[src/rtl/alu_pkg.sv]
// Shared types and sizing helpers for the multi-cycle ALU.
package alu_pkg;

  typedef enum logic [2:0] {
    OP_ADD = 3'd0,
    OP_SUB = 3'd1,
    OP_AND = 3'd2,
    OP_OR  = 3'd3,
    OP_XOR = 3'd4,
    OP_CMP = 3'd5,
    OP_MUL = 3'd6,
    OP_DIV = 3'd7
  } alu_op_e;

  typedef enum logic [1:0] {
    IDLE,
    BUSY,
    DONE
  } state_e;

  typedef struct packed {
    logic carry;
    logic neg;
    logic zero;
    logic div_by_zero;
    logic gt;
    logic eq;
    logic lt;
  } alu_flags_t;

  function automatic int cnt_width(input int width);
    return (width > 1) ? $clog2(width) : 1;
  endfunction

endpackage

[src/rtl/alu_seq_iter_muldiv.sv]
// Shared shift/accumulate datapath: shift-add multiply and restoring divide,
// one step per cycle for WIDTH cycles. {hi, lo} ends as product or {rem, quot}.
module iter_muldiv
  import alu_pkg::*;
#(
  parameter int WIDTH = 8
) (
  input  logic               clk,
  input  logic               arst_n,
  input  logic               clear,
  input  logic               start,
  input  logic               is_div,
  input  logic [WIDTH-1:0]   a,
  input  logic [WIDTH-1:0]   b,
  output logic               done,
  output logic [2*WIDTH-1:0] hilo_nxt
);

  localparam int CW = cnt_width(WIDTH);

  logic             busy;
  logic             div_q;
  logic [CW-1:0]    cnt;
  logic [WIDTH-1:0] hi, lo, opnd;
  logic [WIDTH-1:0] hi_n, lo_n, rem_sub;
  logic [WIDTH:0]   add_sum, shifted;

  assign done     = busy && (cnt == CW'(WIDTH - 1));
  assign hilo_nxt = {hi_n, lo_n};

  // NOTE: every always_comb output gets a default first so no path infers a latch.
  always_comb begin
    hi_n    = hi;
    lo_n    = lo;
    add_sum = '0;
    shifted = {hi, lo[WIDTH-1]};
    rem_sub = shifted[WIDTH-1:0] - opnd;
    if (div_q) begin
      // Remainder < divisor, so the low WIDTH bits of the trial difference are exact.
      if (shifted >= {1'b0, opnd}) begin
        hi_n = rem_sub;
        lo_n = {lo[WIDTH-2:0], 1'b1};
      end else begin
        hi_n = shifted[WIDTH-1:0];
        lo_n = {lo[WIDTH-2:0], 1'b0};
      end
    end else begin
      add_sum      = lo[0] ? ({1'b0, hi} + {1'b0, opnd}) : {1'b0, hi};
      {hi_n, lo_n} = {add_sum, lo[WIDTH-1:1]};
    end
  end

  // NOTE: sequential state uses non-blocking assignments only, so every flop samples pre-edge values.
  always_ff @(posedge clk or negedge arst_n) begin
    if (!arst_n) begin
      busy  <= 1'b0;
      div_q <= 1'b0;
      cnt   <= '0;
      hi    <= '0;
      lo    <= '0;
      opnd  <= '0;
    end else if (clear) begin
      busy <= 1'b0;
      cnt  <= '0;
    end else if (start) begin
      busy  <= 1'b1;
      div_q <= is_div;
      cnt   <= '0;
      hi    <= '0;
      lo    <= is_div ? a : b;
      opnd  <= is_div ? b : a;
    end else if (busy) begin
      hi <= hi_n;
      lo <= lo_n;
      if (done) begin
        busy <= 1'b0;
        cnt  <= '0;
      end else begin
        cnt <= cnt + CW'(1);
      end
    end
  end

endmodule

[src/rtl/alu_seq.sv]
// Handshaked ALU: single-cycle ops resolve on accept, MUL/DIV iterate in
// iter_muldiv. Results and flags are held in output registers until taken.
module alu_seq
  import alu_pkg::*;
#(
  parameter int WIDTH = 8
) (
  input  logic               clk,
  input  logic               arst_n,
  input  logic               flush,
  input  logic               in_valid,
  output logic               in_ready,
  input  alu_op_e            op,
  input  logic [WIDTH-1:0]   a,
  input  logic [WIDTH-1:0]   b,
  output logic               out_valid,
  input  logic               out_ready,
  output logic [2*WIDTH-1:0] result,
  output logic               carry,
  output logic               neg,
  output logic               zero,
  output logic               div_by_zero,
  output logic               gt,
  output logic               eq,
  output logic               lt
);

  state_e             state;
  logic [2*WIDTH-1:0] result_q, sc_result, md_nxt;
  alu_flags_t         flags_q, sc_flags;
  logic [WIDTH:0]     sum;
  logic [WIDTH-1:0]   diff;
  logic               accept, is_iter, md_done;

  assign in_ready = (state == IDLE) || ((state == DONE) && out_ready);
  assign accept   = in_valid && in_ready;
  assign is_iter  = (op == OP_MUL) || ((op == OP_DIV) && (b != '0));

  always_comb begin
    sc_result      = '0;
    sc_flags       = '0;
    sum            = {1'b0, a} + {1'b0, b};
    diff           = (b > a) ? (b - a) : (a - b);
    sc_flags.gt    = a > b;
    sc_flags.eq    = a == b;
    sc_flags.lt    = a < b;
    case (op)
      OP_ADD: begin
        sc_result[WIDTH-1:0] = sum[WIDTH-1:0];
        sc_flags.carry       = sum[WIDTH];
      end
      OP_SUB: begin
        sc_result[WIDTH-1:0] = diff;
        sc_flags.neg         = b > a;
      end
      OP_AND: sc_result[WIDTH-1:0] = a & b;
      OP_OR:  sc_result[WIDTH-1:0] = a | b;
      OP_XOR: sc_result[WIDTH-1:0] = a ^ b;
      OP_CMP: sc_result[2:0] = {sc_flags.gt, sc_flags.eq, sc_flags.lt};
      OP_DIV: begin
        if (b == '0) begin
          sc_result            = {a, {WIDTH{1'b1}}};
          sc_flags.div_by_zero = 1'b1;
        end
      end
      default: ;  // MUL and DIV by non-zero finish in iter_muldiv
    endcase
    sc_flags.zero = (sc_result == '0);
  end

  iter_muldiv #(.WIDTH(WIDTH)) u_muldiv (
    .clk      (clk),
    .arst_n   (arst_n),
    .clear    (flush),
    .start    (accept && is_iter && !flush),
    .is_div   (op == OP_DIV),
    .a        (a),
    .b        (b),
    .done     (md_done),
    .hilo_nxt (md_nxt)
  );

  always_ff @(posedge clk or negedge arst_n) begin
    if (!arst_n) begin
      state     <= IDLE;
      out_valid <= 1'b0;
      result_q  <= '0;
      flags_q   <= '0;
    end else if (flush) begin
      state     <= IDLE;
      out_valid <= 1'b0;
    end else begin
      case (state)
        IDLE, DONE: begin
          if (accept) begin
            result_q <= sc_result;
            flags_q  <= sc_flags;
            if (is_iter) begin
              state     <= BUSY;
              out_valid <= 1'b0;
            end else begin
              state     <= DONE;
              out_valid <= 1'b1;
            end
          end else if ((state == DONE) && out_ready) begin
            state     <= IDLE;
            out_valid <= 1'b0;
          end
        end
        BUSY: begin
          // gt/eq/lt were captured on accept; only result and zero come from the iteration.
          if (md_done) begin
            result_q      <= md_nxt;
            flags_q.zero  <= (md_nxt == '0);
            state         <= DONE;
            out_valid     <= 1'b1;
          end
        end
        default: begin
          state     <= IDLE;
          out_valid <= 1'b0;
        end
      endcase
    end
  end

  assign result      = result_q;
  assign carry       = flags_q.carry;
  assign neg         = flags_q.neg;
  assign zero        = flags_q.zero;
  assign div_by_zero = flags_q.div_by_zero;
  assign gt          = flags_q.gt;
  assign eq          = flags_q.eq;
  assign lt          = flags_q.lt;

endmodule

[config.mk]
export PLATFORM = ihp-sg13g2
export DESIGN_NAME = alu_seq
export DESIGN_NICKNAME = d
export VERILOG_FILES = /design/src/rtl/alu_pkg.sv /design/src/rtl/alu_seq_iter_muldiv.sv /design/src/rtl/alu_seq.sv
export SDC_FILE = /design/constraint.sdc
export NUM_CORES = 1
export LEC_CHECK = 0
export ABC_AREA = 1
export BUFFER_PORTS_ARGS = -buffer_cell sg13g2_buf_2
export CAP_MARGIN = 20
export CORE_MARGIN = 24
export CORE_UTILIZATION = 60
export DETAILED_ROUTE_END_ITERATION = 8
export PLACE_DENSITY = 0.81
export SLEW_MARGIN = 10
export SYNTH_ARGS = -nofsm -noshare
export SYNTH_HDL_FRONTEND = slang
export SYNTH_SLANG_ARGS = --single-unit
[constraint.sdc]
create_clock -name clk -period 2.2 [get_ports clk]
set_input_delay 0.44 -clock clk [delete_from_list [all_inputs] [get_ports clk]]
set_output_delay 0.44 -clock clk [all_outputs]
set_load 0.1 [all_outputs]
==> impl_metrics.toml, run 1 <==
[run_status]
status = "finished clean"

[setup_path]
critPathArrivalTime_ps = 2130
r2r_setup_slack_ps = 200
worstSetupEndpointType = "register"
r2r-end = "zero$_DFFE_PN0P_"
critPathRequiredTime_ps = 2320
critPathKind = "in2reg"
worstPathMaxFanout = 6
r2r-start = "u_muldiv.lo[7]$_DFFE_PN0P_"
cp-start-kind = "input pin"
r2r_cells = 22

[power]
p_leak_nw = 313
max-vdd-ir-drop_uv = 9480
power_density_nw_per_um2 = 474
power.total_mw = 4.26

[placement]
place_hpwl_um = 15700
numPortBuffers = 48
post_dp_cell_area_um2 = 8830
dp.cells = 791
globalplace.congestion = 0.527

[routing]
via_count = 5044
drtIter0Drc = 416
vias_per_cell = 6.28
drc = 0
drtPass1Iterations = 5
finalWirelength_um = 18800
wl_metal4_um = 1220
wl_metal3_um = 9020
wl_metal2_um = 8550
routedWlPerCell_um = 23.4
ant_nets = 0

[die]
num_io_pins = 49
die_area_um2 = 27800
die_height_um = 167
start_util_pct = 62.9
core_region_area_um2 = 13400
nWellTaps = 0
num_rows = 30
die_w_um = 167

[grt]
grt_pass1_wl_um = 29800
grt_max_degree = 9
grt_pass1_vias = 4876
antenna_found_initial = 0
track_usage_pct = 8.98
gr-total-overflow = 0

[timing]
setup_tns_ps = 0
min_period_over_period_pct = 91.3
finClkSkew_ps = 10.4
max_slew.worst_pin.slew_ps = 562
relSlewSlack_pct = 77.6
post-route-min-period_ps = 2010
max_freq_ghz = 0.498
grt_setup_unrepaired = "false"
finalSetupViolCount = 0
slew_viol_final = 0
timing.final.hold_violations = 0
drv_fanout = 0

[hold_path]
min_from = "result[13]$_DFFE_PN0P_"
hold_depth = 2
hold_class = "reg2reg"
min_to = "result[13]$_DFFE_PN0P_"

[yosys]
yosysSeqAreaShare_pct = 31.3
ys_warn_count = 1
syn_area_per_cell_um2 = 11.6
syn_area_um2 = 8460
synth_nets = 753
netlist_instances = 729
ys_ff_latch = 54
synth_cell_type_count = 35

[finish]
fillerInstances = 738
areaGrowthSynthToFinish_pct = 6.26
drive_gt1_share_pct = 14.2
nets = 827
layout_commonest_cell = "nand2_1"
instances_no_fill = 803
num_antenna_cells = 0
final_cell_mix = "147 x nand2_1, 93 x inv_1, 88 x o21ai_1, 82 x nor2_1, 58 x a21oi_1"
design_area_um2 = 8990

[clock_tree]
htreeDepth = 3
cts.sinks = 54
root_buffer = "buf_4"
clk_latency_ps = 240
path_clk_slew_ps = 50
cts_tree = "built"
ctsLongestPathBuffers = 2
ctsHoldBuffers = 0
numCtsBuffers = 9

[job]
maxCapViolations = 0
==> critical path, cell delays in order <==
cell,delay [ps]
buf_2,90
xnor2_1,120
buf_1,140
inv_2,60
nand2_1,60
nand2_1,80
nand2_2,50
nand2_2,60
nand2_1,80
nand2_1,70
nand2_1,60
nand2_2,60
nand2_1,70
nand3_1,110
and2_1,100
a21oi_1,70
nand2_1,110
nor3_2,110
nor2_1,50
nor2b_2,90
nor2b_2,40
==> worst max path at each step <==
stage	from	end	slack, ps
after CTS	u_muldiv.hi[0]$_DFFE_PN0P_	zero$_DFFE_PN0P_	200
after global routing	u_muldiv.hi[2]$_DFFE_PN0P_	zero$_DFFE_PN0P_	1
final	a[2]	zero$_DFFE_PN0P_	190
after floorplan	a[2]	zero$_DFFE_PN0P_	270
after detailed placement	a[2]	zero$_DFFE_PN0P_	9
after global placement	a[2]	zero$_DFFE_PN0P_	90
==> cells in the mapped netlist (all sizes together) <==
library cell / n / area share (%)
a21o: 3 / 0.45
a21oi: 62 / 6.9
a221oi: 3 / 0.51
a22oi: 8 / 1.0
and2: 1 / 0.11
and3: 1 / 0.15
buf: 35 / 5.0
dfrbpq: 54 / 31
inv: 98 / 6.5
mux2: 2 / 0.45
nand2: 174 / 16
nand2b: 15 / 1.7
nand3: 36 / 3.9
nand3b: 1 / 0.15
nand4: 7 / 0.90
nor2: 88 / 7.8
nor2b: 12 / 1.4
nor3: 13 / 1.6
nor4: 3 / 0.39
o21ai: 88 / 9.4
xnor2: 16 / 2.7
xor2: 9 / 1.5
==> stage by stage <==
stage	setup WS, ps	utilization, %	hold WS, ps
after detailed placement	8.53	65.7	281
after global routing	1.46	66.8	309
after floorplan	266	-	288
after CTS	204	66.7	295
final	191	66.8	291
after global placement	87.7	65.7	277
==> flip-flops by register name (all words and copies together) (netlist names) <==
name	cells
u_muldiv.lo	8
lt	1
gt	1
result	16
neg	1
eq	1
u_muldiv.div_q	1
carry	1
u_muldiv.hi	8
div_by_zero	1
u_muldiv.cnt	3
out_valid	1
state	1
zero	1
u_muldiv.opnd	8
u_muldiv.busy	1
==> area by class of cell <==
type / instances / area, um^2 / area share (%)
flip-flops and latches: 54 / 2650 / 29.5
clock buffers: 9 / 131 / 1.45
repair buffers: 98 / 806 / 8.96
multi-input cells: 542 / 4840 / 53.8
inverters: 98 / 553 / 6.16
clock inverters: 2 / 10.9 / 0.121
==> cells by family (layout without fill, tap and decap cells) <==
kind of cell / count (synthesis) / count (layout) / synth area share (%)
AOI/OAI and AO/OA: 164 / 164 / 18.3
xor gates and xnor gates: 25 / 25 / 4.29
buffers and inverters: 133 / 207 / 11.6
DFF: 54 / 54 / 31.3
muxes: 2 / 2 / 0.451
and+or+nand+nor: 351 / 351 / 34.1
==> layer usage <==
metal / vias to the layer above / track usage (%) / share of wire [%]
Metal5: - / 0 / 0.16
Metal4: 4 / 0.270 / 6.5
Metal3: 229 / 15.3 / 48
Metal2: 2286 / 20.9 / 45
Metal1: 2525 / - / -
==> where the power goes <==
part           internal [mW]  switching (mW)
clock network          0.154           0.219
registers               1.69           0.177
logic                  0.662            1.35
==> repair_timing <==
item                                    CTS  global route
endpoints found under the hold margin     0             0
setup buffers                             0             1
endpoints found under the setup margin    0             1
gates resized for setup                   0             4
(Power assumes the default switching activity.)
==> run 2, diff against run 1 <==
--- a/config.mk
+++ b/config.mk
@@ -8,10 +8,12 @@
 export ABC_AREA = 1
 export BUFFER_PORTS_ARGS = -buffer_cell sg13g2_buf_2
 export CAP_MARGIN = 20
+export CELL_PAD_IN_SITES_DETAIL_PLACEMENT = 0
+export CELL_PAD_IN_SITES_GLOBAL_PLACEMENT = 1
 export CORE_MARGIN = 24
-export CORE_UTILIZATION = 60
+export CORE_UTILIZATION = 46
 export DETAILED_ROUTE_END_ITERATION = 8
-export PLACE_DENSITY = 0.81
+export PLACE_DENSITY_LB_ADDON = 0.1
 export SLEW_MARGIN = 10
 export SYNTH_ARGS = -nofsm -noshare
 export SYNTH_HDL_FRONTEND = slang
==> run 2 against run 1 <==
Compared with the run above: utilization decreased by 16 points; clock skew fell by 0.52 ps; first-iteration DRC count is 31% lower; die area rose by 21%; critical path depth stayed put; combinational power is 2% higher; non-clock buffer count rose by 14; sequential power barely moved; via count decreased by 2.8%; final cell count rose by 1.7%; global-route usage decreased by 0.66 points; cell area rose by 1.4%.
==> impl_metrics.toml, run 2 (synthesis gave the netlist of run 1 again) <==
[grt]
antenna_found_initial = 0
grt_pass1_vias = 5114
gr-total-overflow = 0
grt_pass1_wl_um = 32300
track_usage_pct = 8.32
grt_max_degree = 9

[placement]
numPortBuffers = 48
globalplace.congestion = 0.513
place_hpwl_um = 16900

[timing]
relSlewSlack_pct = 78.4
timing.final.hold_violations = 0
grt_setup_unrepaired = "false"
max_freq_ghz = 0.499
max_slew.worst_pin.slew_ps = 542
drv_fanout = 0
post-route-min-period_ps = 2000
slew_viol_final = 0
finClkSkew_ps = 9.86
setup_tns_ps = 0
min_period_over_period_pct = 91.0
finalSetupViolCount = 0

[clock_tree]
postCtsSetupRepairBufs = 0
numCtsBuffers = 9
path_clk_slew_ps = 60
ctsLongestPathBuffers = 2
cts_tree = "built"
cts.sinks = 54
htreeDepth = 3
root_buffer = "buf_4"
clk_latency_ps = 240

[hold_path]
hold_class = "reg2reg"
hold_depth = 2
min_from = "result[14]$_DFFE_PN0P_"

[power]
max-vdd-ir-drop_uv = 7060
power_density_nw_per_um2 = 472
p_leak_nw = 573
power.total_mw = 4.30

[finish]
final_cell_mix = "147 x nand2_1, 93 x inv_1, 88 x o21ai_1, 82 x nor2_1, 59 x buf_1"
nets = 841
areaGrowthSynthToFinish_pct = 7.75
fillerInstances = 1158
layout_commonest_cell = "nand2_1"
largest_register_ffs = 16
drive_gt1_share_pct = 14.0
num_antenna_cells = 0

[run_status]
status = "finished clean"

[job]
maxCapViolations = 0

[setup_path]
worstSetupEndpointType = "register"
critPathSlowestCell = "dfrbpq_1"
critPathRequiredTime_ps = 2330
slowest_delay_ps = 250
path_cells = "inv_4 -> nand2_2 -> a21oi_2 -> nand2_2 -> nand3_1 -> nand2_2 -> nand2_2 -> nand2_2 -> nand2_2 -> nand3_1 -> nand3_1 -> nand3_1 -> buf_1 -> nand2_2 -> nand2_2 -> o21ai_1 -> nor2_1 -> nand2_1 -> nor2_2 -> nor2b_2 -> nor2b_2"
critPathKind = "reg2reg"
critPathArrivalTime_ps = 2130
critPathLaunch = "u_muldiv.hi[0]$_DFFE_PN0P_"
crit_top_cell = "nand2_2"
r2r_cells = 21
r2r-start = "u_muldiv.hi[0]$_DFFE_PN0P_"
cp-start-kind = "register"
worstPathMaxFanout = 5

[die]
die_w_um = 184
die_area_um2 = 33700
num_io_pins = 49
die_height_um = 184
num_rows = 35
start_util_pct = 47.2
nWellTaps = 0
core_region_area_um2 = 17900

[routing]
drtIter0Drc = 286
wl_metal3_um = 10100
via_count = 4903
ant_nets = 0
routedWlPerCell_um = 24.9
drtPass1Iterations = 4
finalWirelength_um = 20400
wl_metal4_um = 472
vias_per_cell = 6.00
drc = 0
wl_metal2_um = 9800
[run 2: worst paths after layout]
path                            slack [ps]                            to
max in group asynchronous             1160  u_muldiv.opnd[6]$_DFFE_PN0P_
worst max register to register         200              zero$_DFFE_PN0P_
min in group asynchronous              480               neg$_DFFE_PN0P_
worst max-delay path                   200              zero$_DFFE_PN0P_
worst min-delay path                   290        result[14]$_DFFE_PN0P_
worst min register to register         290        result[14]$_DFFE_PN0P_
[run 2: through the flow]
stage | utilization (%) | std cells | instance area [um^2] | hold slack (ps) | worst slack, ps
2_1_floorplan | - | 729 | 8460 | 288 | 266
3_3_place_gp | 50.1 | 806 | 8960 | 277 | 6.52
3_5_place_dp | 50.1 | 806 | 8960 | 282 | 26.9
4_1_cts | 50.8 | 817 | 9100 | 298 | 190
5_1_grt | 50.9 | 817 | 9110 | 313 | 18.1
6_report | 50.9 | 817 | 9110 | 291 | 197
[run 2: layout make-up]
| class | count | area [um^2] | share of cell area [%] |
|---|---|---|---|
| timing repair buffer | 112 | 929 | 10.2 |
| clock buffer | 9 | 131 | 1.43 |
| multi-input combinational | 542 | 4840 | 53.1 |
| clock inverter | 2 | 10.9 | 0.119 |
| inverter | 98 | 553 | 6.07 |
| sequential | 54 | 2650 | 29.0 |
[run 2: repair_timing]
action | 4_1_cts | 5_1_grt
gates resized for setup | 0 | 2
hold buffers | 0 | 0
endpoints found under the setup margin | 0 | 1
[run 2: power by group]
part | switching (mW) | total (mW) | internal (mW)
Combinational | 1.37 | 2.05 | 0.677
Sequential | 0.184 | 1.87 | 1.69
Clock | 0.228 | 0.382 | 0.154
[run 2: routing by layer]
layer / vias up / track usage (%) / part of all wire [%]
Metal1: 2551 / - / -
Metal2: 2252 / 18.9 / 48
Metal4: 4 / 0.213 / 2.3
Metal3: 96 / 14.6 / 49
Metal5: - / 0 / 0.17
[run 2: critical path, delay by kind of cell, from the launching register on]
kind	cells	cell delay, ps
buffers and inverters	2	200
AO/OA/AOI/OAI	2	340
flip-flops	1	250
AND/OR/NAND/NOR	17	1080
==> run 3, diff against run 2 <==
--- a/config.mk
+++ b/config.mk
@@ -11,7 +11,7 @@
 export CELL_PAD_IN_SITES_DETAIL_PLACEMENT = 0
 export CELL_PAD_IN_SITES_GLOBAL_PLACEMENT = 1
 export CORE_MARGIN = 24
-export CORE_UTILIZATION = 46
+export CORE_UTILIZATION = 49
 export DETAILED_ROUTE_END_ITERATION = 8
 export PLACE_DENSITY_LB_ADDON = 0.1
 export SLEW_MARGIN = 10
==> constraint.sdc (replaced) <==
create_clock -name clk -period 2.5 [get_ports clk]
set_input_delay 0.5 -clock clk [delete_from_list [all_inputs] [get_ports clk]]
set_output_delay 0.5 -clock clk [all_outputs]
set_load 0.1 [all_outputs]
==> run 3 against run 2 <==
Compared with the run above: count of clock-buffer cells in the layout unchanged; final cell count down 2.7%; global-route usage up 0.15 points; clock power down 14%; routed wire length down 2.4%; die area down 4.5%; worst setup slack better by 210 ps; cell area down 2.1%; sequential cell count unchanged; hold slack about the same; largest power group unchanged.
==> impl_metrics.toml, run 3 (synthesis gave the netlist of run 1 again) <==
[run_status]
status = "finished clean"

[grt]
grt_pass1_vias = 4894
grt_max_degree = 9
gr-total-overflow = 0
grt_pass1_wl_um = 31000
antenna_found_initial = 0
track_usage_pct = 8.47

[die]
die_area_um2 = 32200
nWellTaps = 0
num_rows = 34
die_height_um = 179
num_io_pins = 49
die_w_um = 179
start_util_pct = 50.2
core_region_area_um2 = 16800

[routing]
vias_per_cell = 6.07
wl_metal4_um = 589
via_count = 4826
finalWirelength_um = 19900
ant_nets = 0
wl_metal2_um = 9510
drtIter0Drc = 226
drc = 0
routedWlPerCell_um = 25.0
wl_metal3_um = 9770
top_layer_used = "Metal5"
drtPass1Iterations = 5

[power]
p_leak_nw = 514
max-vdd-ir-drop_uv = 4880
power.total_mw = 3.75
power_density_nw_per_um2 = 420

[timing]
timing.final.hold_violations = 0
relSlewSlack_pct = 77.0
finalSetupViolCount = 0
slew_viol_final = 0
finClkSkew_ps = 6.57
setup_tns_ps = 0
max_slew.worst_pin.slew_ps = 577
grt_setup_unrepaired = "false"
max_freq_ghz = 0.478
post-route-min-period_ps = 2090
min_period_over_period_pct = 83.6
drv_fanout = 0

[placement]
globalplace.congestion = 0.489
numPortBuffers = 48
place_hpwl_um = 16400

[clock_tree]
cts-resized-gates = 0
ctsLongestPathBuffers = 2
ctsHoldBuffers = 0
path_clk_slew_ps = 50
htreeDepth = 3
postCtsSetupRepairBufs = 0
cts_tree = "built"
numCtsBuffers = 9
cts.sinks = 54
root_buffer = "buf_4"
clk_latency_ps = 230

[setup_path]
r2r_cells = 20
worstPathMaxFanout = 7
worstSetupEndpointType = "register"
r2r-start = "u_muldiv.opnd[0]$_DFFE_PN0P_"
critPathKind = "in2reg"
critPathArrivalTime_ps = 2210
critPathRequiredTime_ps = 2620
cp-start-kind = "input pin"
r2r_setup_slack_ps = 420
r2r-end = "zero$_DFFE_PN0P_"

[finish]
areaGrowthSynthToFinish_pct = 5.45
layout_commonest_cell = "nand2_1"
num_antenna_cells = 0
nets = 819
final_cell_mix = "147 x nand2_1, 93 x inv_1, 88 x o21ai_1, 83 x nor2_1, 58 x a21oi_1"
drive_gt1_share_pct = 13.7
largest_register_ffs = 16

[hold_path]
hold_depth = 2
min_to = "result[15]$_DFFE_PN0P_"
min_from = "result[15]$_DFFE_PN0P_"
hold_class = "reg2reg"

[job]
maxCapViolations = 0
run 3: changes by cell type in the layout (fill, tap and decap cells not counted), sizes merged:
cell,delta
buf,-22
run 3: cell type report:
type                            count  area, um^2
Sequential cell                    54        2650
Multi-Input combinational cell    542        4830
Fill cell                        1079        7920
Clock inverter                      2        10.9
Timing Repair Buffer               90         744
Clock buffer                        9         131
Inverter                           98         553
run 3: metrics by stage:
step | setup slack (ps) | util [%] | hold WS, ps | cell area, um^2 | cells
after floorplan | 242 | - | 288 | 8460 | 729
after global placement | 220 | 52.1 | 276 | 8780 | 784
after detailed placement | 204 | 52.1 | 280 | 8780 | 784
after CTS | 396 | 53.0 | 296 | 8920 | 795
after global routing | 190 | 53.0 | 308 | 8920 | 795
final | 409 | 53.0 | 290 | 8920 | 795
run 3: where the power goes:
group          internal, mW  total [mW]  switching (mW)
Sequential             1.49        1.64           0.157
Clock                 0.136       0.327           0.191
Combinational         0.575        1.78            1.20
run 3: worst max-delay path by stage:
stage	start	end	slack, ps	cells past startpoint
after global placement	b[3]	zero$_DFFE_PN0P_	220	16
after CTS	u_muldiv.opnd[0]$_DFFE_PN0P_	zero$_DFFE_PN0P_	400	20
final	b[3]	zero$_DFFE_PN0P_	410	19
after floorplan	out_valid$_DFFE_PN0P_	u_muldiv.lo[4]$_DFFE_PN0P_	240	12
after global routing	u_muldiv.opnd[0]$_DFFE_PN0P_	zero$_DFFE_PN0P_	190	20
after detailed placement	b[3]	zero$_DFFE_PN0P_	200	19
run 3: layer usage:
layer / GRT usage (%) / vias up
Metal1: - / 2505
Metal2: 19.3 / 2223
Metal3: 14.9 / 96
Metal4: 0.0997 / 2
Metal5: 0 / -
run 3: worst max-delay path, stage by stage:
cell	delay (ps)
buf_2	100
xnor2_1	200
nand2_2	90
o21ai_1	150
nand2_2	70
nand2_2	40
nand2_2	60
nand2_2	80
buf_1	150
nand2_1	70
o21ai_1	60
nand2_2	80
xnor2_1	110
a21oi_2	80
nand3_1	100
nor3_2	80
nor2_1	40
nor2b_2	90
nor2b_2	40
